`config.mk`:
```
export PLATFORM = asap7
export DESIGN_NAME = axi4_lite_rd_fifo_ctrl_flat
export DESIGN_NICKNAME = d
export VERILOG_FILES = /design/src/rtl/axi4_lite_rd_fifo_ctrl_if.sv /design/src/rtl/axi4_lite_rd_fifo_ctrl.sv /design/src/flat_wrapper.sv
export SDC_FILE = /design/constraint.sdc
export NUM_CORES = 1
export LEC_CHECK = 0
export ABC_CLOCK_PERIOD_IN_PS = 286
export BUFFER_PORTS_ARGS = -buffer_cell BUFx2_ASAP7_75t_R
export CAP_MARGIN = 20
export CORE_UTILIZATION = 48
export CORNER = TC
export DETAILED_ROUTE_END_ITERATION = 7
export PLACE_DENSITY = 0.78
export SYNTH_ARGS = -nofsm -noshare
export SYNTH_HDL_FRONTEND = slang
export SYNTH_SLANG_ARGS = --single-unit
```
`constraint.sdc`:
```
# times in ps, capacitances in fF
create_clock -name aclk -period 286 [get_ports aclk]
set_input_delay 42.9 -clock aclk [delete_from_list [all_inputs] [get_ports aclk]]
set_output_delay 42.9 -clock aclk [all_outputs]
set_load 1 [all_outputs]
```
`src/rtl/axi4_lite_rd_fifo_ctrl_if.sv`:
```
// Handshake bundle between the read FIFO control sequencer and its
// surroundings: upstream AXI4-Lite AR/R, downstream AXI4-Lite AR/R and the
// push/pop/status strobes of the AR and R FIFOs.
// The master modport is the sequencer's view; slave is the environment's view.
interface axi4_lite_rd_fifo_ctrl_if;
  logic s_arvalid;
  logic s_arready;
  logic ar_wr_en;
  logic ar_wr_full;
  logic ar_rd_en;
  logic ar_rd_empty;
  logic m_arvalid;
  logic m_arready;
  logic m_rvalid;
  logic m_rready;
  logic r_wr_en;
  logic r_wr_full;
  logic r_rd_en;
  logic r_rd_empty;
  logic s_rvalid;
  logic s_rready;

  modport master (
    input  s_arvalid,
    output s_arready,
    output ar_wr_en,
    input  ar_wr_full,
    output ar_rd_en,
    input  ar_rd_empty,
    output m_arvalid,
    input  m_arready,
    input  m_rvalid,
    output m_rready,
    output r_wr_en,
    input  r_wr_full,
    output r_rd_en,
    input  r_rd_empty,
    output s_rvalid,
    input  s_rready
  );

  modport slave (
    output s_arvalid,
    input  s_arready,
    input  ar_wr_en,
    output ar_wr_full,
    input  ar_rd_en,
    output ar_rd_empty,
    input  m_arvalid,
    output m_arready,
    output m_rvalid,
    input  m_rready,
    input  r_wr_en,
    output r_wr_full,
    input  r_rd_en,
    output r_rd_empty,
    input  s_rvalid,
    output s_rready
  );
endinterface

```
`src/rtl/axi4_lite_rd_fifo_ctrl.sv`:
```
// Control sequencer for the AXI4-Lite read FIFO pair (AR FIFO and R FIFO).
// Upstream ARs are pushed into the AR FIFO; downstream ARs are issued from
// the first-word-fall-through AR FIFO only while a response credit exists,
// so the R FIFO can never overflow. Responses are popped back upstream.
// A level flush request stops new issue, lets in-flight reads return and
// then reports flush_done; the AR FIFO contents survive the flush.
// Payloads never pass through this block.
//
// Optional watchdog: define AXI4_LITE_RD_FIFO_CTRL_TIMEOUT_EN to enable the
// sticky timeout_err flag; otherwise timeout_err is tied low.
module axi4_lite_rd_fifo_ctrl #(
  parameter int MAX_OUT = 4,
  parameter int CW      = $clog2(MAX_OUT + 1),
  parameter int TIMEOUT = 1024
) (
  input  logic                          aclk,
  input  logic                          aresetn,
  axi4_lite_rd_fifo_ctrl_if.master      bus,
  input  logic                          flush_req,
  output logic                          flush_done,
  output logic [CW-1:0]                 outstanding,
  output logic                          timeout_err
);

  typedef enum logic [1:0] {
    RUN     = 2'd0,
    DRAIN   = 2'd1,
    FLUSHED = 2'd2
  } state_t;

  localparam logic [CW-1:0] MAX_CNT = CW'(MAX_OUT);

  state_t state;
  logic   ar_pend;
  logic   credit_ok;
  logic   issue_ok;
  logic   ar_hs;
  logic   r_pop;

  // Upstream AR acceptance is refused only by a full AR FIFO or a completed flush.
  assign bus.s_arready = !bus.ar_wr_full && (state != FLUSHED);
  assign bus.ar_wr_en  = bus.s_arvalid && bus.s_arready;

  // A new beat may be presented only in RUN with a queued AR and a free
  // credit; once presented, ar_pend keeps it up until it is accepted.
  assign credit_ok     = (outstanding < MAX_CNT);
  assign issue_ok      = (state == RUN) && !bus.ar_rd_empty && credit_ok;
  assign bus.m_arvalid = ar_pend || issue_ok;
  assign ar_hs         = bus.m_arvalid && bus.m_arready;
  assign bus.ar_rd_en  = ar_hs;

  // Responses are accepted downstream whenever the R FIFO has room.
  assign bus.m_rready  = !bus.r_wr_full;
  assign bus.r_wr_en   = bus.m_rvalid && bus.m_rready;

  // The R FIFO head is offered upstream as soon as it is non-empty.
  assign bus.s_rvalid  = !bus.r_rd_empty;
  assign r_pop         = bus.s_rvalid && bus.s_rready;
  assign bus.r_rd_en   = r_pop;

  // Flush sequencing: RUN -> DRAIN on request, DRAIN -> FLUSHED once nothing
  // is pending or in flight, back to RUN when the request drops.
  always_ff @(posedge aclk or negedge aresetn) begin
    if (!aresetn) begin
      state      <= RUN;
      flush_done <= 1'b0;
    end else begin
      case (state)
        RUN: begin
          if (flush_req) begin
            state <= DRAIN;
          end
        end
        DRAIN: begin
          if (!flush_req) begin
            state <= RUN;
          end else if ((outstanding == '0) && !ar_pend) begin
            state      <= FLUSHED;
            flush_done <= 1'b1;
          end
        end
        FLUSHED: begin
          if (!flush_req) begin
            state      <= RUN;
            flush_done <= 1'b0;
          end
        end
        default: begin
          state      <= RUN;
          flush_done <= 1'b0;
        end
      endcase
    end
  end

  // Remember a presented-but-unaccepted beat so m_arvalid cannot drop early.
  always_ff @(posedge aclk or negedge aresetn) begin
    if (!aresetn) begin
      ar_pend <= 1'b0;
    end else begin
      ar_pend <= bus.m_arvalid && !bus.m_arready;
    end
  end

  // In-flight count: up on AR handshake, down on upstream R pop, clamped at both ends.
  always_ff @(posedge aclk or negedge aresetn) begin
    if (!aresetn) begin
      outstanding <= '0;
    end else begin
      case ({ar_hs, r_pop})
        2'b10: begin
          if (outstanding != MAX_CNT) begin
            outstanding <= outstanding + 1'b1;
          end
        end
        2'b01: begin
          if (outstanding != '0) begin
            outstanding <= outstanding - 1'b1;
          end
        end
        default: begin
          outstanding <= outstanding;
        end
      endcase
    end
  end

`ifdef AXI4_LITE_RD_FIFO_CTRL_TIMEOUT_EN
  localparam int            WW     = $clog2(TIMEOUT + 1);
  localparam logic [WW-1:0] TO_LIM = WW'(TIMEOUT);

  logic [WW-1:0] wd_cnt;

  // Watchdog: count idle cycles while reads are in flight; the flag is
  // raised on the edge where the count reaches TIMEOUT and then sticks.
  always_ff @(posedge aclk or negedge aresetn) begin
    if (!aresetn) begin
      wd_cnt      <= '0;
      timeout_err <= 1'b0;
    end else if (bus.r_wr_en || (outstanding == '0)) begin
      wd_cnt <= '0;
    end else if (wd_cnt != TO_LIM) begin
      wd_cnt <= wd_cnt + 1'b1;
      if (wd_cnt == (TO_LIM - 1'b1)) begin
        timeout_err <= 1'b1;
      end
    end
  end
`else
  // Watchdog absent in this build; the expression is constant 0.
  assign timeout_err = (TIMEOUT < 0);
`endif

endmodule

```
`src/flat_wrapper.sv`:
```
// flat-port wrapper written by rule: the top's interface ports become plain ports
module axi4_lite_rd_fifo_ctrl_flat 
#(
  parameter int MAX_OUT = 4,
  parameter int CW      = $clog2(MAX_OUT + 1),
  parameter int TIMEOUT = 1024
)
  (aclk, aresetn, flush_req, flush_done, outstanding, timeout_err, bus_s_arvalid, bus_s_arready, bus_ar_wr_en, bus_ar_wr_full, bus_ar_rd_en, bus_ar_rd_empty, bus_m_arvalid, bus_m_arready, bus_m_rvalid, bus_m_rready, bus_r_wr_en, bus_r_wr_full, bus_r_rd_en, bus_r_rd_empty, bus_s_rvalid, bus_s_rready);
  axi4_lite_rd_fifo_ctrl_if bus_i ();
  input  logic aclk;
  input  logic aresetn;
  input  logic flush_req;
  output logic flush_done;
  output logic [CW-1:0] outstanding;
  output logic timeout_err;
  input wire logic [$bits(bus_i.s_arvalid)-1:0] bus_s_arvalid;
  output wire logic [$bits(bus_i.s_arready)-1:0] bus_s_arready;
  output wire logic [$bits(bus_i.ar_wr_en)-1:0] bus_ar_wr_en;
  input wire logic [$bits(bus_i.ar_wr_full)-1:0] bus_ar_wr_full;
  output wire logic [$bits(bus_i.ar_rd_en)-1:0] bus_ar_rd_en;
  input wire logic [$bits(bus_i.ar_rd_empty)-1:0] bus_ar_rd_empty;
  output wire logic [$bits(bus_i.m_arvalid)-1:0] bus_m_arvalid;
  input wire logic [$bits(bus_i.m_arready)-1:0] bus_m_arready;
  input wire logic [$bits(bus_i.m_rvalid)-1:0] bus_m_rvalid;
  output wire logic [$bits(bus_i.m_rready)-1:0] bus_m_rready;
  output wire logic [$bits(bus_i.r_wr_en)-1:0] bus_r_wr_en;
  input wire logic [$bits(bus_i.r_wr_full)-1:0] bus_r_wr_full;
  output wire logic [$bits(bus_i.r_rd_en)-1:0] bus_r_rd_en;
  input wire logic [$bits(bus_i.r_rd_empty)-1:0] bus_r_rd_empty;
  output wire logic [$bits(bus_i.s_rvalid)-1:0] bus_s_rvalid;
  input wire logic [$bits(bus_i.s_rready)-1:0] bus_s_rready;
  assign bus_i.s_arvalid = bus_s_arvalid;
  assign bus_s_arready = bus_i.s_arready;
  assign bus_ar_wr_en = bus_i.ar_wr_en;
  assign bus_i.ar_wr_full = bus_ar_wr_full;
  assign bus_ar_rd_en = bus_i.ar_rd_en;
  assign bus_i.ar_rd_empty = bus_ar_rd_empty;
  assign bus_m_arvalid = bus_i.m_arvalid;
  assign bus_i.m_arready = bus_m_arready;
  assign bus_i.m_rvalid = bus_m_rvalid;
  assign bus_m_rready = bus_i.m_rready;
  assign bus_r_wr_en = bus_i.r_wr_en;
  assign bus_i.r_wr_full = bus_r_wr_full;
  assign bus_r_rd_en = bus_i.r_rd_en;
  assign bus_i.r_rd_empty = bus_r_rd_empty;
  assign bus_s_rvalid = bus_i.s_rvalid;
  assign bus_i.s_rready = bus_s_rready;
  axi4_lite_rd_fifo_ctrl #(.MAX_OUT(MAX_OUT), .CW(CW), .TIMEOUT(TIMEOUT)) u_core (.aclk(aclk), .aresetn(aresetn), .bus(bus_i), .flush_req(flush_req), .flush_done(flush_done), .outstanding(outstanding), .timeout_err(timeout_err));
endmodule
```
* Word level (Yosys, flattened, before mapping) *
Index checks and enable logic that the tools add are counted.

storage, ports and cells
  flip-flop bits (word level) = 7
  output and inout port bits = 13

operators by class
  add/sub/neg operators = 2
  magnitude comparators = 1
  equality and inequality tests = 13
  multiplexer cells = 12
  bitwise logic cells = 1
  reductions and logical operators = 23

operators with widths
  operator               count
  $logic_and A1 B1 Y1    9
  $mux W2                4
  $ne A2 B2 Y1 const B   4
  $logic_not A1 Y1       6
  $mux W3                2
  $ne A2 B1 Y1 const B   3
  $pmux W2 S3            1
  $pmux W3 S2            1
  $reduce_and A3 Y1      2
  $eq A2 B1 Y1 const B   2
  $eq A2 B2 Y1 const B   2
  $reduce_and A4 Y1      1
  $add A3 B1 Y3 const B  1
  $logic_not A3 Y1       1
  $lt A3 B3 Y1 const B   1
  $mux W1                3
  $ne A3 B2 Y1 const B   1
  $ne A3 B3 Y1 const B   1
  $pmux W1 S3            1
  $reduce_bool A3 Y1     1
  $sub A3 B1 Y3 const B  1
  $logic_not A2 Y1       1
  $reduce_bool A2 Y1     1
  $logic_or A1 B1 Y1     1
  $not A1 Y1             1

* Logic depth before layout (Yosys ltp) *
Gate-level depths: netlist of run 1.

  word-level depth = 8
  mapped depth = 5
  depth with buffers taken out = 4

* Least setup slack after synthesis of run 1 *
No wires, ideal clock.

  kind = reg2reg
  start = register u_core.outstanding[2]
  end = register u_core.outstanding[1]
  library setup time = 21.7 ps
  arrival time = 198.0 ps
  setup slack = 66.2 ps
  cell stages (with the launch flop) = 5
  period minus slack after synthesis = 219.8 ps
  cell sequence = DFFASRHQNx1 > AND3x1 > OR3x1 > AO211x2 > AND4x2

between the ends
  word-level cells in the longest chain between the ends = 7
  elaborated cells on any way between the ends = 13

RTL lines
  what                                                          line                           text
  from (decl)                                                   axi4_lite_rd_fifo_ctrl.sv:21   output logic [CW-1:0] outstanding,
  from (signal assigned)                                        axi4_lite_rd_fifo_ctrl.sv:113  outstanding <= outstanding + 1'b1;
  from (signal assigned)                                        axi4_lite_rd_fifo_ctrl.sv:118  outstanding <= outstanding - 1'b1;
  from (signal assigned)                                        axi4_lite_rd_fifo_ctrl.sv:122  outstanding <= outstanding;
  $lt A3 B3 Y1                                                  axi4_lite_rd_fifo_ctrl.sv:46   assign credit_ok = (outstanding < MAX_CNT);
  $logic_and A1 B1 Y1                                           axi4_lite_rd_fifo_ctrl.sv:47   assign issue_ok = (state == RUN) && !bus.ar_rd_empty && credit_ok;
  $logic_or A1 B1 Y1                                            axi4_lite_rd_fifo_ctrl.sv:48   assign bus.m_arvalid = ar_pend || issue_ok;
  $logic_and A1 B1 Y1                                           axi4_lite_rd_fifo_ctrl.sv:49   assign ar_hs = bus.m_arvalid && bus.m_arready;
  $eq A2 B1 Y1 or $eq A2 B2 Y1 (tied branches)                  axi4_lite_rd_fifo_ctrl.sv:110  case ({ar_hs, r_pop})
  $ne A2 B1 Y1 (no line) or $reduce_bool A2 Y1 (tied branches)  --
  $reduce_and A3 Y1 (no line)                                   --

Parallel ways exist; a longest one is shown, timed or not.
A chain may end at the register's enable or synchronous reset.

* Worst setup path after layout of run 1 *
  start = register u_core.state[1]
  end = output port bus_ar_rd_en

between the ends
  word-level cells in the longest chain between the ends = 5

RTL lines
  what                              line                          text
  from (decl)                       axi4_lite_rd_fifo_ctrl.sv:33  state_t state;
  from (signal assigned)            axi4_lite_rd_fifo_ctrl.sv:65  state <= RUN;
  from (signal assigned)            axi4_lite_rd_fifo_ctrl.sv:71  state <= DRAIN;
  from (signal assigned)            axi4_lite_rd_fifo_ctrl.sv:76  state <= RUN;
  $logic_not A2 Y1                  axi4_lite_rd_fifo_ctrl.sv:47
  $logic_and A1 B1 Y1 (2 in a row)  axi4_lite_rd_fifo_ctrl.sv:47
  $logic_or A1 B1 Y1                axi4_lite_rd_fifo_ctrl.sv:48
  $logic_and A1 B1 Y1               axi4_lite_rd_fifo_ctrl.sv:49
  to (decl)                         flat_wrapper.sv:20            output wire logic [$bits(bus_i.ar_rd_en)-1:0] bus_ar_rd_en;

Every way passes these cells.

==> results_dict.tcl, run 1 <==
set metrics [dict create \
    p_per_area_mw_per_mm2 16500 \
    place_inst 117 \
    cp_cell_sequence "AND2x2 > AO31x2 > AND2x2 > BUFx2" \
    cts_made_buffers 3 \
    fmax_ghz 3.71 \
    cts_setup_buffers 0 \
    path_clk_slew_ps 15 \
    final_cells 122 \
    portBuffers 22 \
    core-area_um2 15.3 \
    rr_worst_depth 4 \
    viasPerCell 5.56 \
    grt_pass1_vias 638 \
    synth_cell_types 27 \
    power_uw 179 \
    cts_resized 0 \
    yosys_register_bits 7 \
    nets 106 \
    dieArea_um2 37.5 \
    seq_area_um2 2.65 \
    cts_sinks 7 \
    rrSetupSlack_ps 55 \
    htree_levels 1 \
    finalSetupTns_ps 0 \
    diodes 0 \
    cp.required_ps 243 \
    maxSlewHeadroom_pct 79.8 \
    fill_cells 92 \
    leakagePower_nw 7.30 \
    status "finished clean" \
    clock-root-buffer "BUFx2" \
    area_delta_synth_final_pct 33.2 \
    path_common_cell "AND2x2" \
    drt_pass1_iterations 2 \
    drv_slew 0 \
    postLayoutCellArea_um2 10.9 \
    crit_path_end_kind "output pin" \
    rr_endpoint "u_core.outstanding[2]" \
    postRouteAntennaNets 0 \
    start_util_pct 53.4 \
    min_period_over_period_pct 94.2 \
    vdd_drop_max_mv 4.01 \
    syn_avg_cell_area_um2 0.128 \
    synth_ff_type "DFFASRHQNx1" \
    cpMaxStageDelayCell "DFFASRHQNx1" \
    crit_cells 4 \
    ios 24 \
    maxCapViolations 0 \
    track_usage_pct 5.85 \
    crit_family "flip-flops" \
    min_period_ps 269 \
    critPathMaxStageDelay_ps 72 \
    wl_per_cell_um 1.35 \
    cp-start-kind "flop" \
    cp_max_fo 11 \
    ys_warn_count 1 \
    post-route-util_pct 71.1 \
    setup_slack_ps 16.7 \
    drtIter0Drc 27 \
    rows 14 \
    r2r_start "u_core.state[1]" \
    dpl_worst_slack_ps 56.0 \
    rsz0062_at_grt "no" \
    place_area_um2 10.5 \
    setup_violations 0 \
    syn_area_um2 8.18 \
    crit_buf_inv 1 \
    die_h_um 6.13 \
    drive_gt1_share_pct 50.0 \
    critPathKind "flop to output pin" \
    grt_first_pass_wirelength_um 263 \
    worstPathArrival_ps 226 \
    clk_latency_ps 37 \
    gp_congestion 0.501 \
    cts_tree "done" \
    hold_path_class "primary input to async pin" \
    grt_max_degree 12 \
    worst_pin_slew_ps 64.6 \
    finalHoldViolations 0 \
    clockBufferDepth 2 \
    holdWs_ps 16.0 \
    skew_ps 2.14 \
    seq_area_frac_synth_pct 32.4 \
    num_vias 678 \
    drt-total-wl_um 165 \
    grt-ovfl-total 0 \
    drc 0 \
    die_w_um 6.13 \
    hpwl_um 139 \
    async_flop_share_pct 100 \
    syn_inst 64 \
    multi_input_area_um2 4.34 \
]
==> worst max path at each step <==
stage                     startpoint                    end  slack (ps)
2_1_floorplan  u_core.outstanding[2]  u_core.outstanding[1]          66
3_3_place_gp   u_core.outstanding[2]  u_core.outstanding[1]          60
3_5_place_dp   u_core.outstanding[2]  u_core.outstanding[1]          56
4_1_cts              u_core.state[1]           bus_ar_rd_en          18
5_1_grt              u_core.state[1]           bus_ar_rd_en          13
6_report             u_core.state[1]           bus_ar_rd_en          17
==> metal layers <==
metal	routed length, um	vias up	track usage, %
M1	-	263	-
M5	8	0	2.79
M4	21	13	4.01
M7	0	-	0
M3	77	50	11.3
M2	58	352	10.8
M6	0	0	0
==> timing repair <==
| item | in CTS | in global routing |
|---|---|---|
| hold endpoints to repair | 0 | 5 |
| hold buffers | 0 | 1 |
| endpoints found under the setup margin | 0 | 0 |
==> kinds of logic (layout without fill, tap and decap cells) <==
| logic type | count (synthesis) | count (layout) | synth area share (%) |
|---|---|---|---|
| other cells | 2 | 8 | 1.07 |
| buf+inv | 18 | 42 | 13.4 |
| simple gates | 22 | 22 | 25.5 |
| compound gates | 15 | 15 | 27.6 |
| flops | 7 | 7 | 32.4 |
==> sequential cells by signal, summed over array words and instances, names as in the netlist <==
name	cells
u_core.state	2
u_core.outstanding	3
u_core.flush_done	1
u_core.ar_pend	1
==> layout by cell type (no fill, tap or decap), drive strengths merged <==
master	instances
AO211	2
AND4	1
AND5	1
TIEHI	7
NAND2	4
AO33	1
INV	14
OR3	1
AOI21	1
AO21	4
AO32	1
BUF	28
OA21	1
AO22	1
AO31	3
NAND3	1
OR5	1
TIELO	1
NOR2	2
AND2	8
OA211	1
DFFASRHQN	7
AND3	3
==> synth_stat cells, types with 2 or more instances <==
cell         number  area, um^2
INVx1            13       0.569
AND2x2            8       0.700
DFFASRHQNx1       7        2.65
AO21x1            4       0.350
NAND2x1           4       0.350
AND3x1            3       0.262
AO31x2            3       0.700
AO211x2           2       0.467
NOR2x1            2       0.175
==> report_power, final <==
group          switching, mW  internal, mW
Combinational         0.0492        0.0495
Clock                 0.0108        0.0141
Sequential            0.0135        0.0423
==> cell type report <==
cell class / instances / area share [%]
clock buffer: 4 / 2.68
inverter: 14 / 6.16
multi-input combinational: 37 / 39.9
sequential: 7 / 24.4
tap: 28 / 7.50
tie: 8 / 3.21
timing repair buffer: 24 / 16.2
Note: power is estimated with default switching activity, not from simulation.
==> run 2: changes to the inputs <==
--- a/config.mk
+++ b/config.mk
@@ -5,13 +5,13 @@
 export SDC_FILE = /design/constraint.sdc
 export NUM_CORES = 1
 export LEC_CHECK = 0
-export ABC_CLOCK_PERIOD_IN_PS = 286
+export ABC_CLOCK_PERIOD_IN_PS = 330
 export BUFFER_PORTS_ARGS = -buffer_cell BUFx2_ASAP7_75t_R
 export CAP_MARGIN = 20
-export CORE_UTILIZATION = 48
+export CORE_UTILIZATION = 50
 export CORNER = TC
 export DETAILED_ROUTE_END_ITERATION = 7
-export PLACE_DENSITY = 0.78
+export PLACE_DENSITY = 0.81
 export SYNTH_ARGS = -nofsm -noshare
 export SYNTH_HDL_FRONTEND = slang
 export SYNTH_SLANG_ARGS = --single-unit
==> constraint.sdc (replaced) <==
# times in ps, capacitances in fF
create_clock -name aclk -period 330 [get_ports aclk]
set_input_delay 49.5 -clock aclk [delete_from_list [all_inputs] [get_ports aclk]]
set_output_delay 49.5 -clock aclk [all_outputs]
set_load 1 [all_outputs]
==> run 2 against run 1 <==
Compared with the run above: wire length up 1.2%; first-iteration DRC count decreased by 100%; cell count decreased by 1.6%; core utilization rose by 0.77 points; critical path depth unchanged; die area shrank 2.7%; flip-flop and latch count is the same; clock skew grew 1.1 ps; largest cell class unchanged; cell area decreased by 0.27%; critical path type unchanged.
==> results_dict.tcl, run 2 (synthesis results as in run 1) <==
set metrics [dict create \
    status "finished clean" \
    wl_per_cell_um 1.39 \
    p_per_area_mw_per_mm2 15100 \
    wirelength_m2_um 64 \
    drv_slew 0 \
    drtIter0Drc 0 \
    m3_length_um 71 \
    drt-total-wl_um 167 \
    r2r_start "u_core.outstanding[2]" \
    drc 0 \
    cp-start-kind "flop" \
    cp.required_ps 281 \
    grt-ovfl-total 0 \
    hold_path_class "primary input to async pin" \
    die_w_um 6.04 \
    finalHoldViolations 0 \
    rsz0062_at_grt "no" \
    grt_max_degree 12 \
    area_delta_synth_final_pct 32.8 \
    core-area_um2 15.1 \
    cts_tree "done" \
    gp_congestion 0.485 \
    dieArea_um2 36.5 \
    nets 104 \
    cts_sinks 7 \
    cp_cell_sequence "AND2x2 > AO31x2 > AND2x2 > BUFx2" \
    portBuffers 22 \
    crit_family "flip-flops" \
    largest_reg_flops 3 \
    rr_worst_depth 4 \
    grt_pass1_vias 614 \
    final_common_cell "BUFx2" \
    fmax_ghz 3.58 \
    grtUsagem3_pct 9.96 \
    busiest_layer "M2" \
    dr_wl_m4_um 18 \
    grt_first_pass_wirelength_um 272 \
    setup_violations 0 \
    cts_resized 0 \
    critPathMaxStageDelay_ps 74 \
    worst_pin_slew_ps 68.8 \
    critPathKind "flop to output pin" \
    mostFrequentLayoutCells "BUFx2, INVx1, AND2x2" \
    rr_endpoint "u_core.outstanding[1]" \
    power_uw 164 \
    postRouteAntennaNets 0 \
    worstPathArrival_ps 230 \
    cts_setup_buffers 0 \
    clockBufferDepth 2 \
    use_m2_pct 13.8 \
    final_cells 120 \
    crit_path_end_kind "output pin" \
    clock-root-buffer "BUFx2" \
    place_inst 116 \
    drive_gt1_share_pct 48.9 \
    cp_max_fo 11 \
    htree_levels 1 \
    path_common_cell "AND2x2" \
    crit_buf_inv 1 \
    maxCapViolations 0 \
    rrSetupSlack_ps 99 \
    min_period_over_period_pct 84.6 \
    start_util_pct 54.1 \
    rows 14 \
    die_h_um 6.04 \
    maxSlewHeadroom_pct 78.5 \
    cpMaxStageDelayCell "DFFASRHQNx1" \
    holdWs_ps 3.68 \
    diodes 0 \
    track_usage_pct 6.28 \
    vdd_drop_max_mv 3.72 \
    skew_ps 3.21 \
    top_regs "u_core.outstanding (3), u_core.state (2)" \
    finalSetupTns_ps 0 \
    seq_area_um2 2.65 \
    viasPerCell 5.85 \
    drt_pass1_iterations 1 \
    leakagePower_nw 7.36 \
    num_vias 702 \
    cts_hold_buf 0 \
    min_period_ps 279 \
    gr-usage-m4_pct 2.51 \
    cts_made_buffers 3 \
    largest_register "u_core.outstanding" \
    ios 24 \
    path_clk_slew_ps 19 \
    clk_latency_ps 39 \
    hpwl_um 137 \
    fill_cells 89 \
    multi_input_area_um2 4.34 \
]
==> run 2: power breakdown <==
group	leakage [nW]	switching, mW	internal (mW)	total (mW)
logic	5.65	0.0391	0.0406	0.0797
clock network	0.512	0.0107	0.0219	0.0327
registers	1.20	0.0151	0.0366	0.0517
total	7.36	0.0649	0.0991	0.164
==> run 2: layout make-up <==
class / count / area share (%)
clock buffers: 4 / 3.89
inverters: 14 / 6.17
multi-input cells: 37 / 40.0
flip-flops and latches: 7 / 24.4
well taps: 28 / 7.52
tie cells: 8 / 3.22
repair buffers: 22 / 14.8
==> run 2: how the worst max path moves through the flow <==
| stage | startpoint | slack (ps) | cells past startpoint | to |
|---|---|---|---|---|
| detailed placement | u_core.state[1] | 98 | 4 | bus_ar_rd_en |
| CTS | u_core.state[1] | 53 | 4 | bus_ar_rd_en |
| floorplan | u_core.outstanding[2] | 110 | 4 | u_core.outstanding[1] |
| finish | u_core.state[1] | 51 | 4 | bus_ar_rd_en |
| global placement | u_core.state[1] | 100 | 4 | bus_ar_rd_en |
| global route | u_core.state[1] | 43 | 4 | bus_ar_rd_en |
==> run 2: through the flow <==
step           cell area (um^2)  setup WS (ps)  util, %
2_1_floorplan              8.44            110        -
3_3_place_gp               10.4           99.6     69.1
3_5_place_dp               10.4           98.2     69.1
4_1_cts                    10.9           52.6     71.9
5_1_grt                    10.9           43.3     71.9
6_report                   10.9           50.9     71.9
==> run 2: per-layer routing <==
layer	vias to the layer above	part of all wire (%)
M1	259	-
M6	0	0
M7	-	0
M3	56	43
M4	16	11
M5	0	7.8
M2	371	38
==> run 3: changes to the inputs <==
--- a/config.mk
+++ b/config.mk
@@ -5,13 +5,14 @@
 export SDC_FILE = /design/constraint.sdc
 export NUM_CORES = 1
 export LEC_CHECK = 0
-export ABC_CLOCK_PERIOD_IN_PS = 330
+export ABC_AREA = 1
+export ABC_CLOCK_PERIOD_IN_PS = 290
 export BUFFER_PORTS_ARGS = -buffer_cell BUFx2_ASAP7_75t_R
 export CAP_MARGIN = 20
-export CORE_UTILIZATION = 50
+export CORE_UTILIZATION = 48
 export CORNER = TC
 export DETAILED_ROUTE_END_ITERATION = 7
-export PLACE_DENSITY = 0.81
+export PLACE_DENSITY = 0.78
 export SYNTH_ARGS = -nofsm -noshare
 export SYNTH_HDL_FRONTEND = slang
 export SYNTH_SLANG_ARGS = --single-unit
==> constraint.sdc (replaced) <==
# times in ps, capacitances in fF
create_clock -name aclk -period 290 [get_ports aclk]
set_input_delay 43.5 -clock aclk [delete_from_list [all_inputs] [get_ports aclk]]
set_output_delay 43.5 -clock aclk [all_outputs]
set_load 1 [all_outputs]
==> run 3 against run 2 <==
Compared with the run above: wire length decreased by 7.8%; worst hold slack gained 12 ps; cell area up 0.81%; core utilization is 0.39 points lower; critical path depth grew 1; power rose by 13%; synthesized cell count grew 9.4%.
==> results_dict.tcl, run 3 <==
set metrics [dict create \
    post-route-util_pct 71.5 \
    yosys.cell_count.top_type "INVx1" \
    crit_path_end_kind "output pin" \
    drive_gt1_share_pct 35.6 \
    ys_warn_count 1 \
    path_clk_slew_ps 15 \
    finalHoldViolations 0 \
    leakagePower_nw 6.91 \
    setup_slack_ps 27.4 \
    dr_wl_m4_um 15 \
    clockBufferDepth 2 \
    synth_cell_types 19 \
    cp_max_fo 4 \
    rsz0062_at_grt "no" \
    dpl_worst_slack_ps 39.9 \
    place_inst 124 \
    largest_reg_flops 3 \
    viasPerCell 5.02 \
    cp-start-kind "flop" \
    cts_setup_buffers 0 \
    multi_input_area_um2 4.34 \
    cts_made_buffers 3 \
    yosys.area_share.xor_xnor_pct 3.99 \
    rows 14 \
    mostFrequentLayoutCells "BUFx2, INVx1, NAND2x1" \
    num_vias 647 \
    drt-total-wl_um 154 \
    final_common_cell "BUFx2" \
    crit_buf_inv 2 \
    drv_slew 0 \
    drc 0 \
    dieArea_um2 37.1 \
    finalSetupTns_ps 0 \
    min_period_ps 263 \
    vdd_drop_max_mv 4.14 \
    grt_pass1_vias 645 \
    crit_family "flip-flops" \
    skew_ps 2.06 \
    maxCapViolations 0 \
    seq_area_um2 2.65 \
    final_cells 129 \
    drt_pass1_iterations 3 \
    fmax_ghz 3.81 \
    postRouteAntennaNets 0 \
    worst_pin_slew_ps 66.7 \
    async_flop_share_pct 100 \
    cpMaxStageDelayCell "DFFASRHQNx1" \
    ios 24 \
    largest_register "u_core.outstanding" \
    grt_max_degree 8 \
    wirelength_m2_um 43 \
    path_common_cell "NAND2x1" \
    grt_first_pass_wirelength_um 256 \
    yosys_register_bits 7 \
    netlist_top_cells_count "INVx1, NAND2x1, NOR2x1" \
    hold_path_class "primary input to async pin" \
    yosysTopAreaCell "DFFASRHQNx1" \
    synth_ff_type "DFFASRHQNx1" \
    p_per_area_mw_per_mm2 16900 \
    start_util_pct 52.6 \
    status "finished clean" \
    r2r_start "u_core.outstanding[2]" \
    htree_levels 1 \
    syn_area_um2 8.05 \
    syn_inst 70 \
    m3_length_um 77 \
    synth_compound_area_share_pct 16.5 \
    syn_avg_cell_area_um2 0.115 \
    track_usage_pct 5.91 \
    diodes 0 \
    seq_area_frac_synth_pct 33.0 \
    clock-root-buffer "BUFx2" \
    area_delta_synth_final_pct 36.1 \
    synth_comb_area_leader "simple AND/OR/NAND/NOR gates" \
    cp_cell_sequence "NAND2x1 > OAI21x1 > NAND2x1 > INVx1 > BUFx2" \
    yosys.area_share.simple_pct 33.5 \
    die_w_um 6.09 \
    yosys.area_share.adder_pct 0 \
    drtIter0Drc 7 \
    holdWs_ps 15.8 \
    min_period_over_period_pct 90.6 \
    cts_sinks 7 \
    die_h_um 6.09 \
    gp_congestion 0.498 \
    crit_start "u_core.outstanding[2]" \
    fill_cells 98 \
    critPathKind "flop to output pin" \
    critPathMaxStageDelay_ps 84 \
    hpwl_um 133 \
    setup_violations 0 \
    clk_latency_ps 37 \
    cp.required_ps 247 \
    nets 113 \
    maxSlewHeadroom_pct 79.2 \
    synthTopCellsByArea "DFFASRHQNx1, NAND2x1, NOR2x1" \
    grt-ovfl-total 0 \
    top_regs "u_core.outstanding (3), u_core.state (2)" \
    cts_tree "done" \
    portBuffers 22 \
    core-area_um2 15.3 \
    worstPathArrival_ps 219 \
    synth_top_area_share_pct 33.0 \
    wl_per_cell_um 1.19 \
]
## run 3: cell count changes after synthesis, sizes merged, moves of 3 or more
cell,delta
NAND2,+8
NOR2,+7
AND2,-5
OAI21,+4
AND3,-3
AO31,-3
AOI21,+3
INV,+3
## run 3: power by group
group	switching, mW	internal (mW)	leakage, nW
clock network	0.0107	0.0139	0.273
registers	0.0158	0.0418	1.17
logic	0.0560	0.0467	5.47
## run 3: what timing repair did
action | in CTS | in global routing
gates resized for setup | 0 | 0
hold endpoints to repair | 1 | 0
endpoints found under the setup margin | 0 | 0
hold buffers | 1 | 0
## run 3: worst reg2reg max path, delay by kind of cell, from the launching register on
kind,cells,stage delay (ps)
buf+inv,1,18
compound gates,3,63
flops,1,84
simple gates,3,69
## run 3: cell families after synthesis
logic type,after synthesis
other cells,2
simple gates,28
flops,7
compound gates,12
xor+xnor,2
buf+inv,19
## run 3: path summary, 6_finish.rpt
| path | slack, ps | end | depth (start not counted) |
|---|---|---|---|
| max in group asynchronous | 260 | u_core.outstanding[1] | 2 |
| worst max register to register | 40 | u_core.outstanding[2] | 7 |
| worst min register to register | 71 | u_core.flush_done | 2 |
| worst max-delay path | 27 | bus_ar_rd_en | 5 |
| worst min-delay path | 16 | u_core.state[1] | 2 |
| min in group aclk | 26 | u_core.ar_pend | 2 |
## run 3: layer usage
layer  track usage, %  share of wire [%]  vias up
M3               11.2                 50       37
M7                  0                  0        -
M1                  -                  -      262
M4               2.72                9.7       19
M6                  0                  0        0
M5               6.31                 11        0
M2               9.26                 28      329
## run 3: area by class of cell
type | instances | area share, %
Inverter | 17 | 7.46
Sequential cell | 7 | 24.2
Tap cell | 28 | 7.46
Multi-Input combinational cell | 42 | 39.7
Tie cell | 8 | 3.20
Timing Repair Buffer | 23 | 15.3
Clock buffer | 4 | 2.66
## run 3: through the flow
stage	power, mW	cell area, um^2
5_1_grt	0.193	10.9
6_report	0.185	10.9
2_1_floorplan	0.137	8.31
3_5_place_dp	0.161	10.6
3_3_place_gp	0.160	10.6
4_1_cts	0.186	10.9
